## config.mk

```make
export PLATFORM = asap7
export DESIGN_NAME = ej32_fetch_flat
export DESIGN_NICKNAME = d
export VERILOG_FILES = /design/src/rtl/ej32_pkg.sv /design/src/rtl/ej32_fetch_if.sv /design/src/rtl/ej32_pfq.sv /design/src/rtl/ej32_fetch.sv /design/src/flat_wrapper.sv
export SDC_FILE = /design/constraint.sdc
export NUM_CORES = 1
export LEC_CHECK = 0
export CORE_AREA = 1 1 18.1 18.3
export CORNER = WC
export CTS_CLUSTER_SIZE = 14
export DETAILED_ROUTE_END_ITERATION = 12
export DIE_AREA = 0 0 19.1 19.3
export DONT_BUFFER_PORTS = 1
export GPL_ROUTABILITY_DRIVEN = 0
export PLACE_DENSITY = 0.5
export SLEW_MARGIN = 20
export SYNTH_ARGS = -nofsm -noshare
export SYNTH_HDL_FRONTEND = slang
export SYNTH_HIERARCHICAL = 1
export SYNTH_MINIMUM_KEEP_SIZE = 0
export SYNTH_SLANG_ARGS = --single-unit
```

## constraint.sdc

```tcl
# times in ps, capacitances in fF
create_clock -name clk -period 910 [get_ports clk]
set_input_delay 182 -clock clk [delete_from_list [all_inputs] [get_ports clk]]
set_output_delay 182 -clock clk [all_outputs]
set_load 0.5 [all_outputs]
```

## src/rtl/ej32_pkg.sv

```systemverilog
`default_nettype none
//==============================================================================
// ej32_pkg : shared fetch-unit types and constants for the eJ32 core
// Revision : 1.0
//==============================================================================
package ej32_pkg;

  localparam int EJ32_AW = 17;
  localparam logic [EJ32_AW-1:0] EJ32_RESET_VEC = '0;

  typedef enum logic [1:0] {
    F_IDLE  = 2'd0,
    F_FETCH = 2'd1,
    F_DRAIN = 2'd2
  } fetch_st_t;

endpackage
`default_nettype wire

```

## src/rtl/ej32_fetch_if.sv

```systemverilog
`default_nettype none
//==============================================================================
// ej32_fetch_if : byte-wide fetch read port on the shared memory bus
// Revision      : 1.0
//==============================================================================
interface ej32_fetch_if #(
  parameter int AW = ej32_pkg::EJ32_AW
);

  logic          mem_req;
  logic [AW-1:0] mem_addr;
  logic          mem_ack;
  logic [7:0]    mem_rdata;

  modport master (
    output mem_req,
    output mem_addr,
    input  mem_ack,
    input  mem_rdata
  );

  modport slave (
    input  mem_req,
    input  mem_addr,
    output mem_ack,
    output mem_rdata
  );

endinterface
`default_nettype wire

```

## src/rtl/ej32_pfq.sv

```systemverilog
`default_nettype none
//==============================================================================
// ej32_pfq : DEPTH x 8 prefetch queue with push, pop, flush and registered head
// Revision : 1.0
//==============================================================================
module ej32_pfq
  import ej32_pkg::*;
#(
  parameter int DEPTH = 4
) (
  input  logic                   clk,
  input  logic                   rst,
  input  logic                   push,
  input  logic [7:0]             push_data,
  input  logic                   pop,
  input  logic                   flush,
  output logic [$clog2(DEPTH):0] count,
  output logic [7:0]             head,
  output logic                   head_vld
);

  localparam int            PW   = $clog2(DEPTH);
  localparam logic [PW:0]   FULL = (PW+1)'(DEPTH);

  logic [7:0]    mem_q [DEPTH];
  logic [7:0]    mem_d [DEPTH];
  logic [PW-1:0] wr_q, wr_d;
  logic [PW-1:0] rd_q, rd_d;
  logic [PW:0]   cnt_q, cnt_d;
  logic          vld_q, vld_d;
  logic          do_push;
  logic          do_pop;

  always_comb begin
    mem_d   = mem_q;
    wr_d    = wr_q;
    rd_d    = rd_q;
    cnt_d   = cnt_q;
    do_push = push && (cnt_q != FULL);
    do_pop  = pop && vld_q;
    if (flush) begin
      wr_d  = '0;
      rd_d  = '0;
      cnt_d = '0;
    end else begin
      if (do_push) begin
        mem_d[wr_q] = push_data;
        wr_d        = wr_q + PW'(1);
      end
      if (do_pop) begin
        rd_d = rd_q + PW'(1);
      end
      cnt_d = cnt_q + {{PW{1'b0}}, do_push} - {{PW{1'b0}}, do_pop};
    end
    // Valid is registered so the decoder sees a clean flag, not a compare.
    vld_d = (cnt_d != '0);
  end

  always_ff @(posedge clk) begin
    if (rst) begin
      mem_q <= '{default: 8'h00};
      wr_q  <= '0;
      rd_q  <= '0;
      cnt_q <= '0;
      vld_q <= 1'b0;
    end else begin
      mem_q <= mem_d;
      wr_q  <= wr_d;
      rd_q  <= rd_d;
      cnt_q <= cnt_d;
      vld_q <= vld_d;
    end
  end

  assign count    = cnt_q;
  assign head_vld = vld_q;
  assign head     = vld_q ? mem_q[rd_q] : 8'h00;

endmodule
`default_nettype wire

```

## src/rtl/ej32_fetch.sv

```systemverilog
`default_nettype none
//==============================================================================
// ej32_fetch : eJ32 instruction fetch FSM, PC / fetch-address registers, prefetch
// Revision   : 1.0
//==============================================================================
module ej32_fetch
  import ej32_pkg::*;
#(
  parameter int AW    = EJ32_AW,
  parameter int DEPTH = 4
) (
  input  logic          clk,
  input  logic          rst,
  ej32_fetch_if.master  mem,
  input  logic          p_inc,
  input  logic          br_ld,
  input  logic [AW-1:0] br_tgt,
  input  logic          ls_bsy,
  output logic [7:0]    code,
  output logic          code_vld,
  output logic [AW-1:0] pc
);

  localparam int            CW     = $clog2(DEPTH) + 1;
  localparam logic [CW-1:0] FULL   = CW'(DEPTH);
  localparam logic [AW-1:0] RST_PC = AW'(EJ32_RESET_VEC);

  fetch_st_t     state_q, state_d;
  logic [AW-1:0] fa_q, fa_d;
  logic [AW-1:0] pc_q, pc_d;
  logic [AW-1:0] addr_q, addr_d;
  logic          req_q, req_d;
  logic          run_q, run_d;
  logic          push;
  logic          pop;
  logic          flush;
  logic [CW-1:0] count;
  logic [CW-1:0] occ_next;

  ej32_pfq #(
    .DEPTH (DEPTH)
  ) u_pfq (
    .clk       (clk),
    .rst       (rst),
    .push      (push),
    .push_data (mem.mem_rdata),
    .pop       (pop),
    .flush     (flush),
    .count     (count),
    .head      (code),
    .head_vld  (code_vld)
  );

  always_comb begin
    state_d  = state_q;
    fa_d     = fa_q;
    pc_d     = pc_q;
    addr_d   = addr_q;
    req_d    = req_q;
    run_d    = 1'b1;
    push     = 1'b0;
    flush    = br_ld;
    pop      = p_inc && code_vld && !br_ld;
    occ_next = count + CW'(1) - CW'(pop);

    if (br_ld) begin
      fa_d = br_tgt;
      pc_d = br_tgt;
    end else if (pop) begin
      pc_d = pc_q + AW'(1);
    end

    case (state_q)
      // run_q holds off the first request for one cycle after reset release.
      F_IDLE: begin
        if (!br_ld && run_q && (count < FULL) && !ls_bsy) begin
          state_d = F_FETCH;
          req_d   = 1'b1;
          addr_d  = fa_q;
        end
      end
      F_FETCH: begin
        if (mem.mem_ack) begin
          if (br_ld) begin
            state_d = F_IDLE;
            req_d   = 1'b0;
          end else begin
            push = 1'b1;
            fa_d = fa_q + AW'(1);
            if ((occ_next < FULL) && !ls_bsy) begin
              addr_d = fa_q + AW'(1);
            end else begin
              state_d = F_IDLE;
              req_d   = 1'b0;
            end
          end
        end else if (br_ld) begin
          state_d = F_DRAIN;
        end
      end
      // Old request completes on the bus; its byte is dropped (no push here).
      F_DRAIN: begin
        if (mem.mem_ack) begin
          state_d = F_IDLE;
          req_d   = 1'b0;
        end
      end
      default: begin
        state_d = F_IDLE;
        req_d   = 1'b0;
      end
    endcase
  end

  always_ff @(posedge clk) begin
    if (rst) begin
      state_q <= F_IDLE;
      fa_q    <= RST_PC;
      pc_q    <= RST_PC;
      addr_q  <= '0;
      req_q   <= 1'b0;
      run_q   <= 1'b0;
    end else begin
      state_q <= state_d;
      fa_q    <= fa_d;
      pc_q    <= pc_d;
      addr_q  <= addr_d;
      req_q   <= req_d;
      run_q   <= run_d;
    end
  end

  assign mem.mem_req  = req_q;
  assign mem.mem_addr = addr_q;
  assign pc           = pc_q;

endmodule
`default_nettype wire

```

## src/flat_wrapper.sv

```systemverilog
// flat-port wrapper written by rule: the top's interface ports become plain ports
module ej32_fetch_flat import ej32_pkg::*;
#(
  parameter int AW    = EJ32_AW,
  parameter int DEPTH = 4
)
  (clk, rst, p_inc, br_ld, br_tgt, ls_bsy, code, code_vld, pc, mem_mem_req, mem_mem_addr, mem_mem_ack, mem_mem_rdata);
  ej32_fetch_if #(.AW(AW)) mem_i ();
  input  logic clk;
  input  logic rst;
  input  logic p_inc;
  input  logic br_ld;
  input  logic [AW-1:0] br_tgt;
  input  logic ls_bsy;
  output logic [7:0] code;
  output logic code_vld;
  output logic [AW-1:0] pc;
  output wire logic [$bits(mem_i.mem_req)-1:0] mem_mem_req;
  output wire logic [$bits(mem_i.mem_addr)-1:0] mem_mem_addr;
  input wire logic [$bits(mem_i.mem_ack)-1:0] mem_mem_ack;
  input wire logic [$bits(mem_i.mem_rdata)-1:0] mem_mem_rdata;
  assign mem_mem_req = mem_i.mem_req;
  assign mem_mem_addr = mem_i.mem_addr;
  assign mem_i.mem_ack = mem_mem_ack;
  assign mem_i.mem_rdata = mem_mem_rdata;
  ej32_fetch #(.AW(AW), .DEPTH(DEPTH)) u_core (.clk(clk), .rst(rst), .mem(mem_i), .p_inc(p_inc), .br_ld(br_ld), .br_tgt(br_tgt), .ls_bsy(ls_bsy), .code(code), .code_vld(code_vld), .pc(pc));
endmodule
```

## Word level (Yosys, flattened, before mapping)

Index checks and enable logic that the tools add are counted.

- Register bits after elaboration: 95
- Output and inout port bits: 44
- Word-level logic and storage cells: 96
- Input bits: 31

- $lt $le $gt $ge: 5
- Add/subtract/negate cells: 8
- Reductions and logical operators: 20
- Mux-type cells: 36
- Bitwise logic cells: 3
- Equality and inequality tests: 10

Operators with widths:

| kind | number |
|---|---|
| 2-to-1 mux 17 bit | 10 |
| adder 17 x 1 -> 17 bit, second input constant | 2 |
| case mux 17 bit (2 select lines) | 1 |
| bitwise mux 32 bit | 1 |
| 2-to-1 mux 8 bit | 4 |
| binary-select mux 8 bit (select 2 bit) | 1 |
| demux 8 bit (select 2 bit) | 1 |
| 2-to-1 mux 2 bit | 6 |
| logical AND 1 bit | 9 |
| 2-to-1 mux 1 bit | 9 |
| inequality test 3 bit, second input constant | 3 |
| AND reduction 4 bit | 2 |
| >= comparator 3 bit, second input constant | 2 |
| less-than comparator 3 bit, second input constant | 2 |
| inequality test 2 bit, second input constant | 3 |
| inverter 2 -> 3 bit | 2 |
| case mux 2 bit (3 select lines) | 1 |
| subtractor 3 x 1 -> 3 bit | 2 |
| AND reduction 5 bit | 1 |
| adder 2 x 1 -> 2 bit, second input constant | 2 |
| inequality test 2 x 1 -> 1 bit, second input constant | 2 |
| nonzero test 2 bit | 2 |
| adder 3 x 1 -> 3 bit | 1 |
| adder 3 x 1 -> 3 bit, second input constant | 1 |
| 11 further kinds | 12 |

## Depth between registers and ports, before layout

Gate-level depths: netlist of the first run.

- Depth in word-level cells: 9
- Depth in mapped cells: 13
- Depth with buffers taken out: 11

## Cells and area by module

Netlist of the first run, hierarchy kept.

Modules (own cells, without submodules):

| module | area an instance (um2) | sequential area each (um2) | times used | cells an instance |
|---|---|---|---|---|
| ej32_fetch | 53.144 | 16.038 | 1 | 417 |
| ej32_pfq | 33.067 | 11.664 | 1 | 274 |

## Least setup slack after synthesis of the first run

Ideal clock, no wire load.

- Path kind: input-to-reg
- Start point: input port br_ld
- End point: register u_core.u_pfq.vld_q, in the netlist u_core/u_pfq/head_vld
- Data arrival time: 692.6 ps
- Setup time: 28.6 ps
- Slack: 188.8 ps
- Required time: 881.4 ps
- Stages on the path: 12
- Buffers on the path: 3
- Cell sequence: BUFx2 > BUFx2 > BUFx2 > NOR2x1 > AND2x2 > XNOR2x2 > AND2x2 > FAx1 > XNOR2x2 > XNOR2x2 > OA21x2 > AO31x2

- Elaborated cells on any way between the ends: 11
- Classes of those cells: 2 x add/sub; 4 x mux; 5 x reduce/logical

RTL lines:

| item | RTL line | text |
|---|---|---|
| start: declaration | flat_wrapper.sv:12 | `input logic br_ld;` |
| zero test 1 bit | ej32_fetch.sv:63 | `pop = p_inc && code_vld && !br_ld;` |
| logical AND 1 bit | ej32_fetch.sv:63 |  |
| via u_core.pop | ej32_fetch.sv:35 | `logic pop;` |
| logical AND 1 bit | ej32_pfq.sv:40 | `do_pop = pop && vld_q;` |
| subtractor 3 x 1 -> 3 bit | ej32_pfq.sv:53 | `cnt_d = cnt_q + {{PW{1'b0}}, do_push} - {{PW{1'b0}}, do_pop};` |
| 2-to-1 mux 3 bit | ej32_pfq.sv:41 | `if (flush) begin` |
| nonzero test 3 bit | ej32_pfq.sv:56 | `vld_d = (cnt_d != '0);` |
| end signal: assignment | ej32_pfq.sv:71 | `vld_q <= vld_d;` |
| end: declaration | ej32_pfq.sv:30 | `logic vld_q, vld_d;` |

The timed path passes the listed nets, and every way through them passes these cells.
A chain may end at the register's enable or synchronous reset.

## Final worst setup path of the first run

- Start point: register u_core.state_q[1]
- End point: register u_core.u_pfq.vld_q, in the netlist u_core/u_pfq/head_vld

- Cells in the longest elaborated chain, start to end: 7

Ends and longest elaborated chain:

| item | RTL line | text |
|---|---|---|
| start: declaration | ej32_fetch.sv:28 | `fetch_st_t state_q, state_d;` |
| start signal: assignment | ej32_fetch.sv:124 | `state_q <= state_d;` |
| == test 2 x 1 -> 1 bit | ej32_fetch.sv:73 | `case (state_q)` |
| 2-to-1 mux 1 bit | ej32_fetch.sv:73 |  |
| via u_core.push | ej32_fetch.sv:34 | `logic push;` |
| logical AND 1 bit | ej32_pfq.sv:39 | `do_push = push && (cnt_q != FULL);` |
| adder 3 x 1 -> 3 bit | ej32_pfq.sv:53 |  |
| subtractor 3 x 1 -> 3 bit | ej32_pfq.sv:53 |  |
| 2-to-1 mux 3 bit | ej32_pfq.sv:41 |  |
| nonzero test 3 bit | ej32_pfq.sv:56 |  |

The timed path passes the listed nets, and every way through them passes these cells.

==> results.sh, run 1 <==
export IMPL_status="complete, no violations"
export IMPL_ir_drop_mv=0.555
export IMPL_first_iter_violations=106
export IMPL_p_leak_uw=1.04
export IMPL_netlist_top_cells_count="95 x DFFHQNx1, 81 x INVx1, 62 x OA211x2, 58 x OR3x1, 49 x BUFx2"
export IMPL_synth_area_per_cell_um2=0.125
export IMPL_critPathSlowestCell="DFFHQNx1"
export IMPL_portBuffers=0
export IMPL_fin_area_um2=84.7
export IMPL_required_ps=988
export IMPL_grt_max_degree=54
export IMPL_grt_first_pass_wirelength_mm=2.80
export IMPL_worstPathArrival_ps=782
export IMPL_cp_end_kind="register"
export IMPL_yosys_area_top_type_share_pct=32.1
export IMPL_synth_seq_area_share_pct=32.1
export IMPL_min_path_cells=1
export IMPL_synthFlopType="DFFHQNx1"
export IMPL_core_area_um2=290
export IMPL_fill_cells=1295
export IMPL_grt_pass1_vias=4978
export IMPL_cts_root_buf="BUFx4"
export IMPL_setup_violations_final=0
export IMPL_insertedDiodeCount=0
export IMPL_drive_gt1_share_pct=34.0
export IMPL_grt_usage_pct=6.05
export IMPL_netlist_instances=691
export IMPL_worstMarginPinSlew_ps=237
export IMPL_dieArea_um2=369
export IMPL_dp_hpwl_mm=1.34
export IMPL_die_w_um=19.1
export IMPL_synth_cell_types=42
export IMPL_syn_num_nets=723
export IMPL_r2r_start="u_core/state_q[1]"
export IMPL_clock_sinks=95
export IMPL_synth_adder_area_share_pct=0.389
export IMPL_postRouteAntennaNets=0
export IMPL_hold_viol=0
export IMPL_synth_xor_area_share_pct=6.71
export IMPL_drc=0
export IMPL_dieHeight_um=19.3
export IMPL_fmax_mhz=1420
export IMPL_num_vias=5692
export IMPL_clockBufferDepth=2
export IMPL_cp_slowest_stage_delay_ps=134
export IMPL_fin_nets=655
export IMPL_ys_top_cells_by_area="DFFHQNx1 32%, OA211x2 8.4%, OR3x1 5.9%"
export IMPL_clkLatencyLatePin_ps=96
export IMPL_rsz0062_at_grt="no"
export IMPL_m3WireLength_um=794
export IMPL_start_kind="register"
export IMPL_stdcell_count=753
export IMPL_hold_path_class="input pin to register"
export IMPL_cts_hold_buf=0
export IMPL_netlist_area_um2=86.2
export IMPL_critical_path_class="register to register"
export IMPL_synth_comb_area_leader="compound AO/OA/AOI/OAI gates"
export IMPL_layout_setup_ws_ps=205
export IMPL_async_flop_share_pct=0
export IMPL_period_share_pct=77.4
export IMPL_post_cts_resize_count=0
export IMPL_r2r_end="u_core/u_pfq/head_vld"
export IMPL_r2r_setup_slack_ps=205
export IMPL_wl_per_cell_um=2.47
export IMPL_ys_ff_latch=95
export IMPL_via_per_inst=7.56
export IMPL_dp_cells=736
export IMPL_hold_end="u_core/fa_q[16]"
export IMPL_synth_warnings=34
export IMPL_cts_setup_buffers=0
export IMPL_min_from="rst"
export IMPL_path_clk_slew_ps=43
export IMPL_dp_slack_ps=191
export IMPL_synth_most_common_cell="DFFHQNx1"
export IMPL_crit_chain="INVx2, OR4x1, INVx4, OAI21x1, NAND2x1, FAx1, XNOR2x2, XNOR2x2, OA21x2, AO31x2"
export IMPL_power_density_nw_per_um2=2090
export IMPL_finalWirelength_mm=1.86
export IMPL_numCtsBuffers=9
export IMPL_placed_area_um2=82.8
export IMPL_cts_tree="built"
export IMPL_synth_compound_area_share_pct=26.7
export IMPL_m4_length_um=159
export IMPL_wl_m2_um=844
export IMPL_synth_simple_area_share_pct=21.3
export IMPL_ios=75
export IMPL_slew_headroom_pct=26.0
export IMPL_rr_worst_depth=10
export IMPL_initial_core_util_pct=29.7
export IMPL_cts_max_level=3
export IMPL_cp_common_cell="XNOR2x2"
export IMPL_tns_ps=0
export IMPL_grt_overflow=0
export IMPL_layout_min_cycle_time_ps=705
export IMPL_slew_viol_final=0
export IMPL_path_max_fanout=13
export IMPL_seqCellArea_um2=27.7
export IMPL_fp_row_count=63
export IMPL_clock_skew_ps=6.80
export IMPL_drv_cap=0
export IMPL_area_growth_pct=-1.71
export IMPL_multi_input_area_um2=47.5
export IMPL_first_pass_iters=4
export IMPL_yosysTopAreaCell="DFFHQNx1"
[worst max-delay path: cells and delay by family, from the launching register on]
family	cells	cell delay, ps
and+or+nand+nor	2	160
AOI/OAI and AO/OA	3	141
DFF	1	134
buffers and inverters	2	114
xor gates and xnor gates	2	93
adders and majority gates	1	41
[placed cells by master (no fill, tap or decap), types with 4 or more instances in the layout]
master,synthesis,layout
OA211x2,62,62
INVx1,81,81
OA31x2,12,12
AOI221x1,4,4
BUFx4,0,9
OR3x1,58,58
INVx2,5,5
AO32x1,4,4
AND2x2,13,13
BUFx4f,2,4
OR5x1,6,6
AO21x1,23,23
AND3x1,8,8
AOI21x1,10,10
OAI21x1,10,10
NOR2x1,38,38
DFFHQNx1,95,94
OA21x2,48,48
OR4x1,18,18
OR2x2,8,8
XNOR2x2,21,21
AO22x1,4,4
NAND2x1,41,41
XOR2x2,14,14
[cell type report]
type | count | share of cell area [%]
clock buffer | 12 | 1.60
sequential | 95 | 32.7
timing repair buffer | 3 | 0.361
multi-input combinational | 427 | 56.0
inverter | 87 | 4.63
tap | 126 | 4.34
clock inverter | 3 | 0.361
[stage by stage]
step	hold slack, ps	power, uW	util [%]
global route	81.0	182	29.2
global placement	92.7	125	28.5
CTS	81.2	178	29.1
finish	88.5	177	29.2
floorplan	86.0	126	-
detailed placement	92.5	125	28.5
[state kept, by name (all words and copies together) (netlist names), 2 cells and up]
signal and flops:
u_core/fa_q 17, u_core/mem.mem_addr 17, u_core/pc 17, u_core/state_q 2, u_core/u_pfq/count 3, u_core/u_pfq/mem_q 32, u_core/u_pfq/rd_q 2, u_core/u_pfq/wr_q 2
[how the worst max path moves through the flow]
stage / depth (start not counted) / end / start / slack [ps]
4_1_cts: 10 / u_core/u_pfq/head_vld / u_core/state_q[1] / 207
2_1_floorplan: 12 / u_core/u_pfq/head_vld / br_ld / 189
3_5_place_dp: 10 / u_core/u_pfq/head_vld / mem_mem_ack / 191
6_report: 10 / u_core/u_pfq/head_vld / u_core/state_q[1] / 205
5_1_grt: 10 / u_core/u_pfq/head_vld / u_core/state_q[1] / 179
3_3_place_gp: 10 / u_core/u_pfq/head_vld / mem_mem_ack / 205
[cells by family after synthesis]
logic type               after synthesis
AO/OA/AOI/OAI                        189
flip-flops                            95
adder cells (fa/ha/maj)                2
XOR/XNOR                              36
AND/OR/NAND/NOR                      200
buffers and inverters                169
[routing by layer]
layer | GRT usage (%) | up-vias | part of all wire [%]
M7 | 0 | - | 0
M6 | 0 | 0 | 0
M5 | 1.64 | 0 | 3.3
M4 | 2.15 | 50 | 8.6
M3 | 10.7 | 287 | 43
M2 | 15.2 | 3150 | 45
M1 | - | 2205 | -
[power breakdown]
part / total [uW] / internal, uW / leakage (uW) / switching (uW)
Clock: 56.5 / 22.4 / 0.0282 / 34.0
Sequential: 104 / 99.7 / 0.249 / 3.74
Combinational: 16.9 / 8.70 / 0.763 / 7.39
Total: 177 / 131 / 1.04 / 45.2
Note: power is estimated with default switching activity, not from simulation.
==> inputs of run 2 (changes only) <==
- PLACE_DENSITY: 0.5 -> 0.51
- clock period: 910 -> 620 ps (I/O delays scaled with it)
==> results.sh, run 2 (same netlist as run 1, synthesis figures left out) <==
export IMPL_status="complete, no violations"
export IMPL_path_max_fanout=33
export IMPL_cts_hold_buf=0
export IMPL_fin_nets=665
export IMPL_insertedDiodeCount=0
export IMPL_tns_ps=0
export IMPL_cts_max_level=3
export IMPL_grt_overflow=0
export IMPL_grt_first_pass_wirelength_mm=2.91
export IMPL_first_pass_iters=4
export IMPL_dp_slack_ps=52.8
export IMPL_r2r_start="u_core/u_pfq/head_vld"
export IMPL_initial_core_util_pct=29.7
export IMPL_setup_violations_final=0
export IMPL_critPathSlowestCell="DFFHQNx2"
export IMPL_largest_reg_flops=32
export IMPL_cp_slowest_stage_delay_ps=188
export IMPL_p_leak_uw=1.06
export IMPL_fmax_mhz=1810
export IMPL_final_cell_mix="94 x DFFHQNx1, 80 x INVx1, 62 x OA211x2"
export IMPL_r2r_end="u_core/u_pfq/head_vld"
export IMPL_final_util_pct=29.6
export IMPL_fill_cells=1275
export IMPL_dieHeight_um=19.3
export IMPL_p_int_uw=201
export IMPL_dieArea_um2=369
export IMPL_m3WireLength_um=976
export IMPL_swShare_pct=25.5
export IMPL_first_iter_violations=152
export IMPL_min_path_cells=1
export IMPL_finalWirelength_mm=1.96
export IMPL_cp_end_kind="primary output"
export IMPL_slew_viol_final=0
export IMPL_hold_end="u_core/fa_q[9]"
export IMPL_ios=75
export IMPL_drv_cap=0
export IMPL_cts_tree="built"
export IMPL_p_switching_uw=69.1
export IMPL_clockBufferDepth=2
export IMPL_post_cts_resize_count=0
export IMPL_layout_setup_ws_ps=66.0
export IMPL_layout_commonest_cell="DFFHQNx1"
export IMPL_path_delay_family="flip-flops"
export IMPL_start_kind="register"
export IMPL_whs_ps=27.5
export IMPL_m4_length_um=187
export IMPL_grt_max_degree=54
export IMPL_die_w_um=19.1
export IMPL_portBuffers=0
export IMPL_cts_root_buf="BUFx4"
export IMPL_p_total_uw=271
export IMPL_wl_m2_um=749
export IMPL_hold_viol=0
export IMPL_r2r_setup_slack_ps=80
export IMPL_wl_per_cell_um=2.57
export IMPL_core_area_um2=290
export IMPL_hold_path_class="input pin to register"
export IMPL_top_register="u_core/u_pfq/mem_q"
export IMPL_layout_min_cycle_time_ps=554
export IMPL_required_ps=496
export IMPL_rr_worst_depth=10
export IMPL_drive_gt1_share_pct=35.3
export IMPL_grt_usage_pct=6.35
export IMPL_path_clk_slew_ps=47
export IMPL_ir_drop_mv=1.23
export IMPL_crit_chain="NAND2x1, OA211x2, OA21x2"
export IMPL_period_share_pct=89.3
export IMPL_multi_input_area_um2=47.5
export IMPL_grt_pass1_vias=5335
export IMPL_fp_row_count=63
export IMPL_via_per_inst=7.60
export IMPL_rsz0062_at_grt="no"
export IMPL_critical_path_class="register to primary output"
export IMPL_clock_skew_ps=8.04
export IMPL_path_buf_inv=0
export IMPL_dp_hpwl_mm=1.42
export IMPL_power_density_nw_per_um2=3160
export IMPL_cts_setup_buffers=0
export IMPL_p_clk_share_pct=34.8
export IMPL_comb_power_share_pct=9.2
export IMPL_seqPwrFrac_pct=56.0
export IMPL_clock_sinks=95
export IMPL_seqCellArea_um2=27.7
export IMPL_clkLatencyLatePin_ps=98
export IMPL_slew_headroom_pct=26.7
export IMPL_min_from="rst"
export IMPL_drc=0
export IMPL_numCtsBuffers=9
export IMPL_area_growth_pct=-0.288
export IMPL_worstMarginPinSlew_ps=235
export IMPL_postRouteAntennaNets=0
export IMPL_num_vias=5799
export IMPL_worstPathArrival_ps=430
[run 2: per-layer routing]
| metal | global-route usage, % | vias up | part of all wire (%) |
|---|---|---|---|
| M7 | 0 | - | 0 |
| M6 | 0 | 0 | 0 |
| M2 | 13.4 | 3194 | 38 |
| M1 | - | 2225 | - |
| M3 | 13.4 | 327 | 50 |
| M5 | 1.37 | 0 | 2.6 |
| M4 | 2.58 | 53 | 9.5 |
[run 2: layout make-up]
type | count | share of cell area, %
timing repair buffer | 13 | 1.10
clock buffer | 11 | 1.81
tap | 126 | 4.27
multi-input combinational | 427 | 55.3
inverter | 87 | 4.58
sequential | 95 | 32.2
clock inverter | 4 | 0.712
[run 2: worst register-to-register path, stage delays in order, from the launching register on]
cell and delay [ps]:
DFFHQNx1 95, INVx1 34, BUFx2 55, AND2x2 43
XNOR2x2 54, AND2x2 32, FAx1 36, XNOR2x2 65
XNOR2x2 46, OA21x2 33, AO31x2 33
[run 2: worst max-delay path by stage]
stage,cells past startpoint,slack (ps),endpoint,startpoint
5_1_grt,3,46,code[7],u_core/u_pfq/rd_q[1]
4_1_cts,3,65,code[6],u_core/u_pfq/rd_q[0]
2_1_floorplan,12,0.2,u_core/u_pfq/head_vld,br_ld
3_5_place_dp,10,53,u_core/u_pfq/head_vld,br_ld
3_3_place_gp,10,56,u_core/u_pfq/head_vld,br_ld
6_report,3,66,code[3],u_core/u_pfq/rd_q[1]
[run 2: through the flow]
stage               std cells  instance area, um2
floorplan                 691                86.4
global placement          748                83.8
detailed placement        748                83.8
CTS                       763                85.9
global route              763                86.0
finish                    763                86.0
[run 2: power by group through the flow]
stage / Combinational [uW] / Sequential (uW) / Clock [uW]
global placement: 25.0 / 158 / 0
CTS: 25.1 / 152 / 96.3
global route: 26.2 / 152 / 99.6
finish: 24.9 / 152 / 94.4
floorplan: 27.6 / 156 / 0
detailed placement: 25.0 / 158 / 0
==> inputs of run 3 (changes only) <==
- PLACE_DENSITY: 0.51 -> 0.5
- clock period: 620 -> 711 ps (I/O delays scaled with it)
==> results.sh, run 3 (same netlist as run 1, synthesis figures left out) <==
export IMPL_dp_hpwl_mm=1.32
export IMPL_num_vias=5686
export IMPL_cts_root_buf="BUFx4"
export IMPL_worstMarginPinSlew_ps=233
export IMPL_drc=0
export IMPL_cts_max_level=3
export IMPL_numCtsBuffers=9
export IMPL_drv_cap=0
export IMPL_layout_min_cycle_time_ps=613
export IMPL_p_leak_uw=1.05
export IMPL_die_w_um=19.1
export IMPL_grt_first_pass_wirelength_mm=2.78
export IMPL_fmax_mhz=1630
export IMPL_final_cell_mix="94 x DFFHQNx1, 81 x INVx1, 62 x OA211x2"
export IMPL_cts_tree="built"
export IMPL_power_density_nw_per_um2=2730
export IMPL_cts_hold_buf=0
export IMPL_critPathSlowestCell="DFFHQNx1"
export IMPL_largest_reg_flops=32
export IMPL_core_area_um2=290
export IMPL_fin_area_um2=85.4
export IMPL_path_clk_slew_ps=45
export IMPL_clock_skew_ps=7.19
export IMPL_critical_path_class="register to register"
export IMPL_top_register="u_core/u_pfq/mem_q"
export IMPL_cp_common_cell="XNOR2x2"
export IMPL_grt_usage_pct=6.03
export IMPL_slew_headroom_pct=27.3
export IMPL_worstPathArrival_ps=691
export IMPL_dieArea_um2=369
export IMPL_rsz0062_at_grt="no"
export IMPL_ir_drop_mv=0.830
export IMPL_postRouteAntennaNets=0
export IMPL_clock_sinks=95
export IMPL_crit_chain="INVx2, OR4x1, INVx4, OAI21x1, NAND2x1, FAx1, XNOR2x2, XNOR2x2, OA21x2, AO31x2"
export IMPL_clkLatencyLatePin_ps=99
export IMPL_tns_ps=0
export IMPL_hold_path_class="input pin to register"
export IMPL_hold_viol=0
export IMPL_placed_area_um2=83.2
export IMPL_final_util_pct=29.4
export IMPL_via_per_inst=7.49
export IMPL_path_max_fanout=13
export IMPL_grt_pass1_vias=5107
export IMPL_fp_row_count=63
export IMPL_layout_commonest_cell="DFFHQNx1"
export IMPL_finalWirelength_mm=1.84
export IMPL_slew_viol_final=0
export IMPL_area_growth_pct=-0.964
export IMPL_initial_core_util_pct=29.7
export IMPL_first_iter_violations=166
export IMPL_post_cts_resize_count=0
export IMPL_cp_end_kind="register"
export IMPL_first_pass_iters=4
export IMPL_fill_cells=1321
export IMPL_drive_gt1_share_pct=34.6
export IMPL_insertedDiodeCount=0
export IMPL_required_ps=789
export IMPL_period_share_pct=86.2
export IMPL_wl_per_cell_um=2.42
export IMPL_start_kind="register"
export IMPL_setup_violations_final=0
export IMPL_fin_nets=660
export IMPL_clockBufferDepth=2
export IMPL_grt_max_degree=54
export IMPL_cts_setup_buffers=0
export IMPL_portBuffers=0
export IMPL_ios=75
export IMPL_dieHeight_um=19.3
export IMPL_p_total_uw=233
export IMPL_cp_slowest_stage_delay_ps=134
export IMPL_status="complete, no violations"
export IMPL_grt_overflow=0
## run 3: final cells by class
cell class | instances | area, um2 | area share, %
clock buffer | 14 | 1.68 | 1.96
clock inverter | 2 | 0.233 | 0.273
inverter | 87 | 3.92 | 4.59
multi-input combinational | 427 | 47.5 | 55.6
sequential | 95 | 27.7 | 32.5
tap | 126 | 3.67 | 4.30
timing repair buffer | 8 | 0.700 | 0.820
## run 3: final timing paths
| kind | start | endpoint | slack, ps | cells after the start |
|---|---|---|---|---|
| hold reg to reg | u_core/mem.mem_addr[11] | u_core/mem.mem_addr[11] | 97 | 1 |
| setup reg to reg | u_core/state_q[1] | u_core/u_pfq/head_vld | 98 | 10 |
| hold / removal | rst | u_core/fa_q[1] | 45 | 1 |
| setup / recovery | u_core/state_q[1] | u_core/u_pfq/head_vld | 98 | 10 |
## run 3: power breakdown
part	total (uW)	internal [uW]	switching (uW)
Sequential	132	128	4.56
Combinational	21.6	11.3	9.60
Clock	79.3	35.6	43.7
## run 3: critical path: cells and delay by family (launching register included)
kind                       cells  cell delay, ps
DFF                            1             134
AOI/OAI and AO/OA              3             138
xor gates and xnor gates       2              93
and+or+nand+nor                2             122
buffers and inverters          2              63
adders and majority gates      1              41
## run 3: per-stage QoR
| step | hold WS, ps | worst slack (ps) | cells |
|---|---|---|---|
| finish | 44.6 | 98.1 | 759 |
| global route | 36.6 | 81.5 | 759 |
| CTS | 36.3 | 101 | 757 |
| detailed placement | 96.2 | 76.8 | 741 |
| global placement | 96.4 | 85.1 | 741 |
| floorplan | 86.0 | 29.6 | 691 |
## run 3: routing by layer
layer / global-route usage (%) / routed length [um]
M2: 14.7 / 814
M3: 10.5 / 773
M4: 2.58 / 176
M5: 1.92 / 69
M6: 0 / 0
M7: 0 / 0
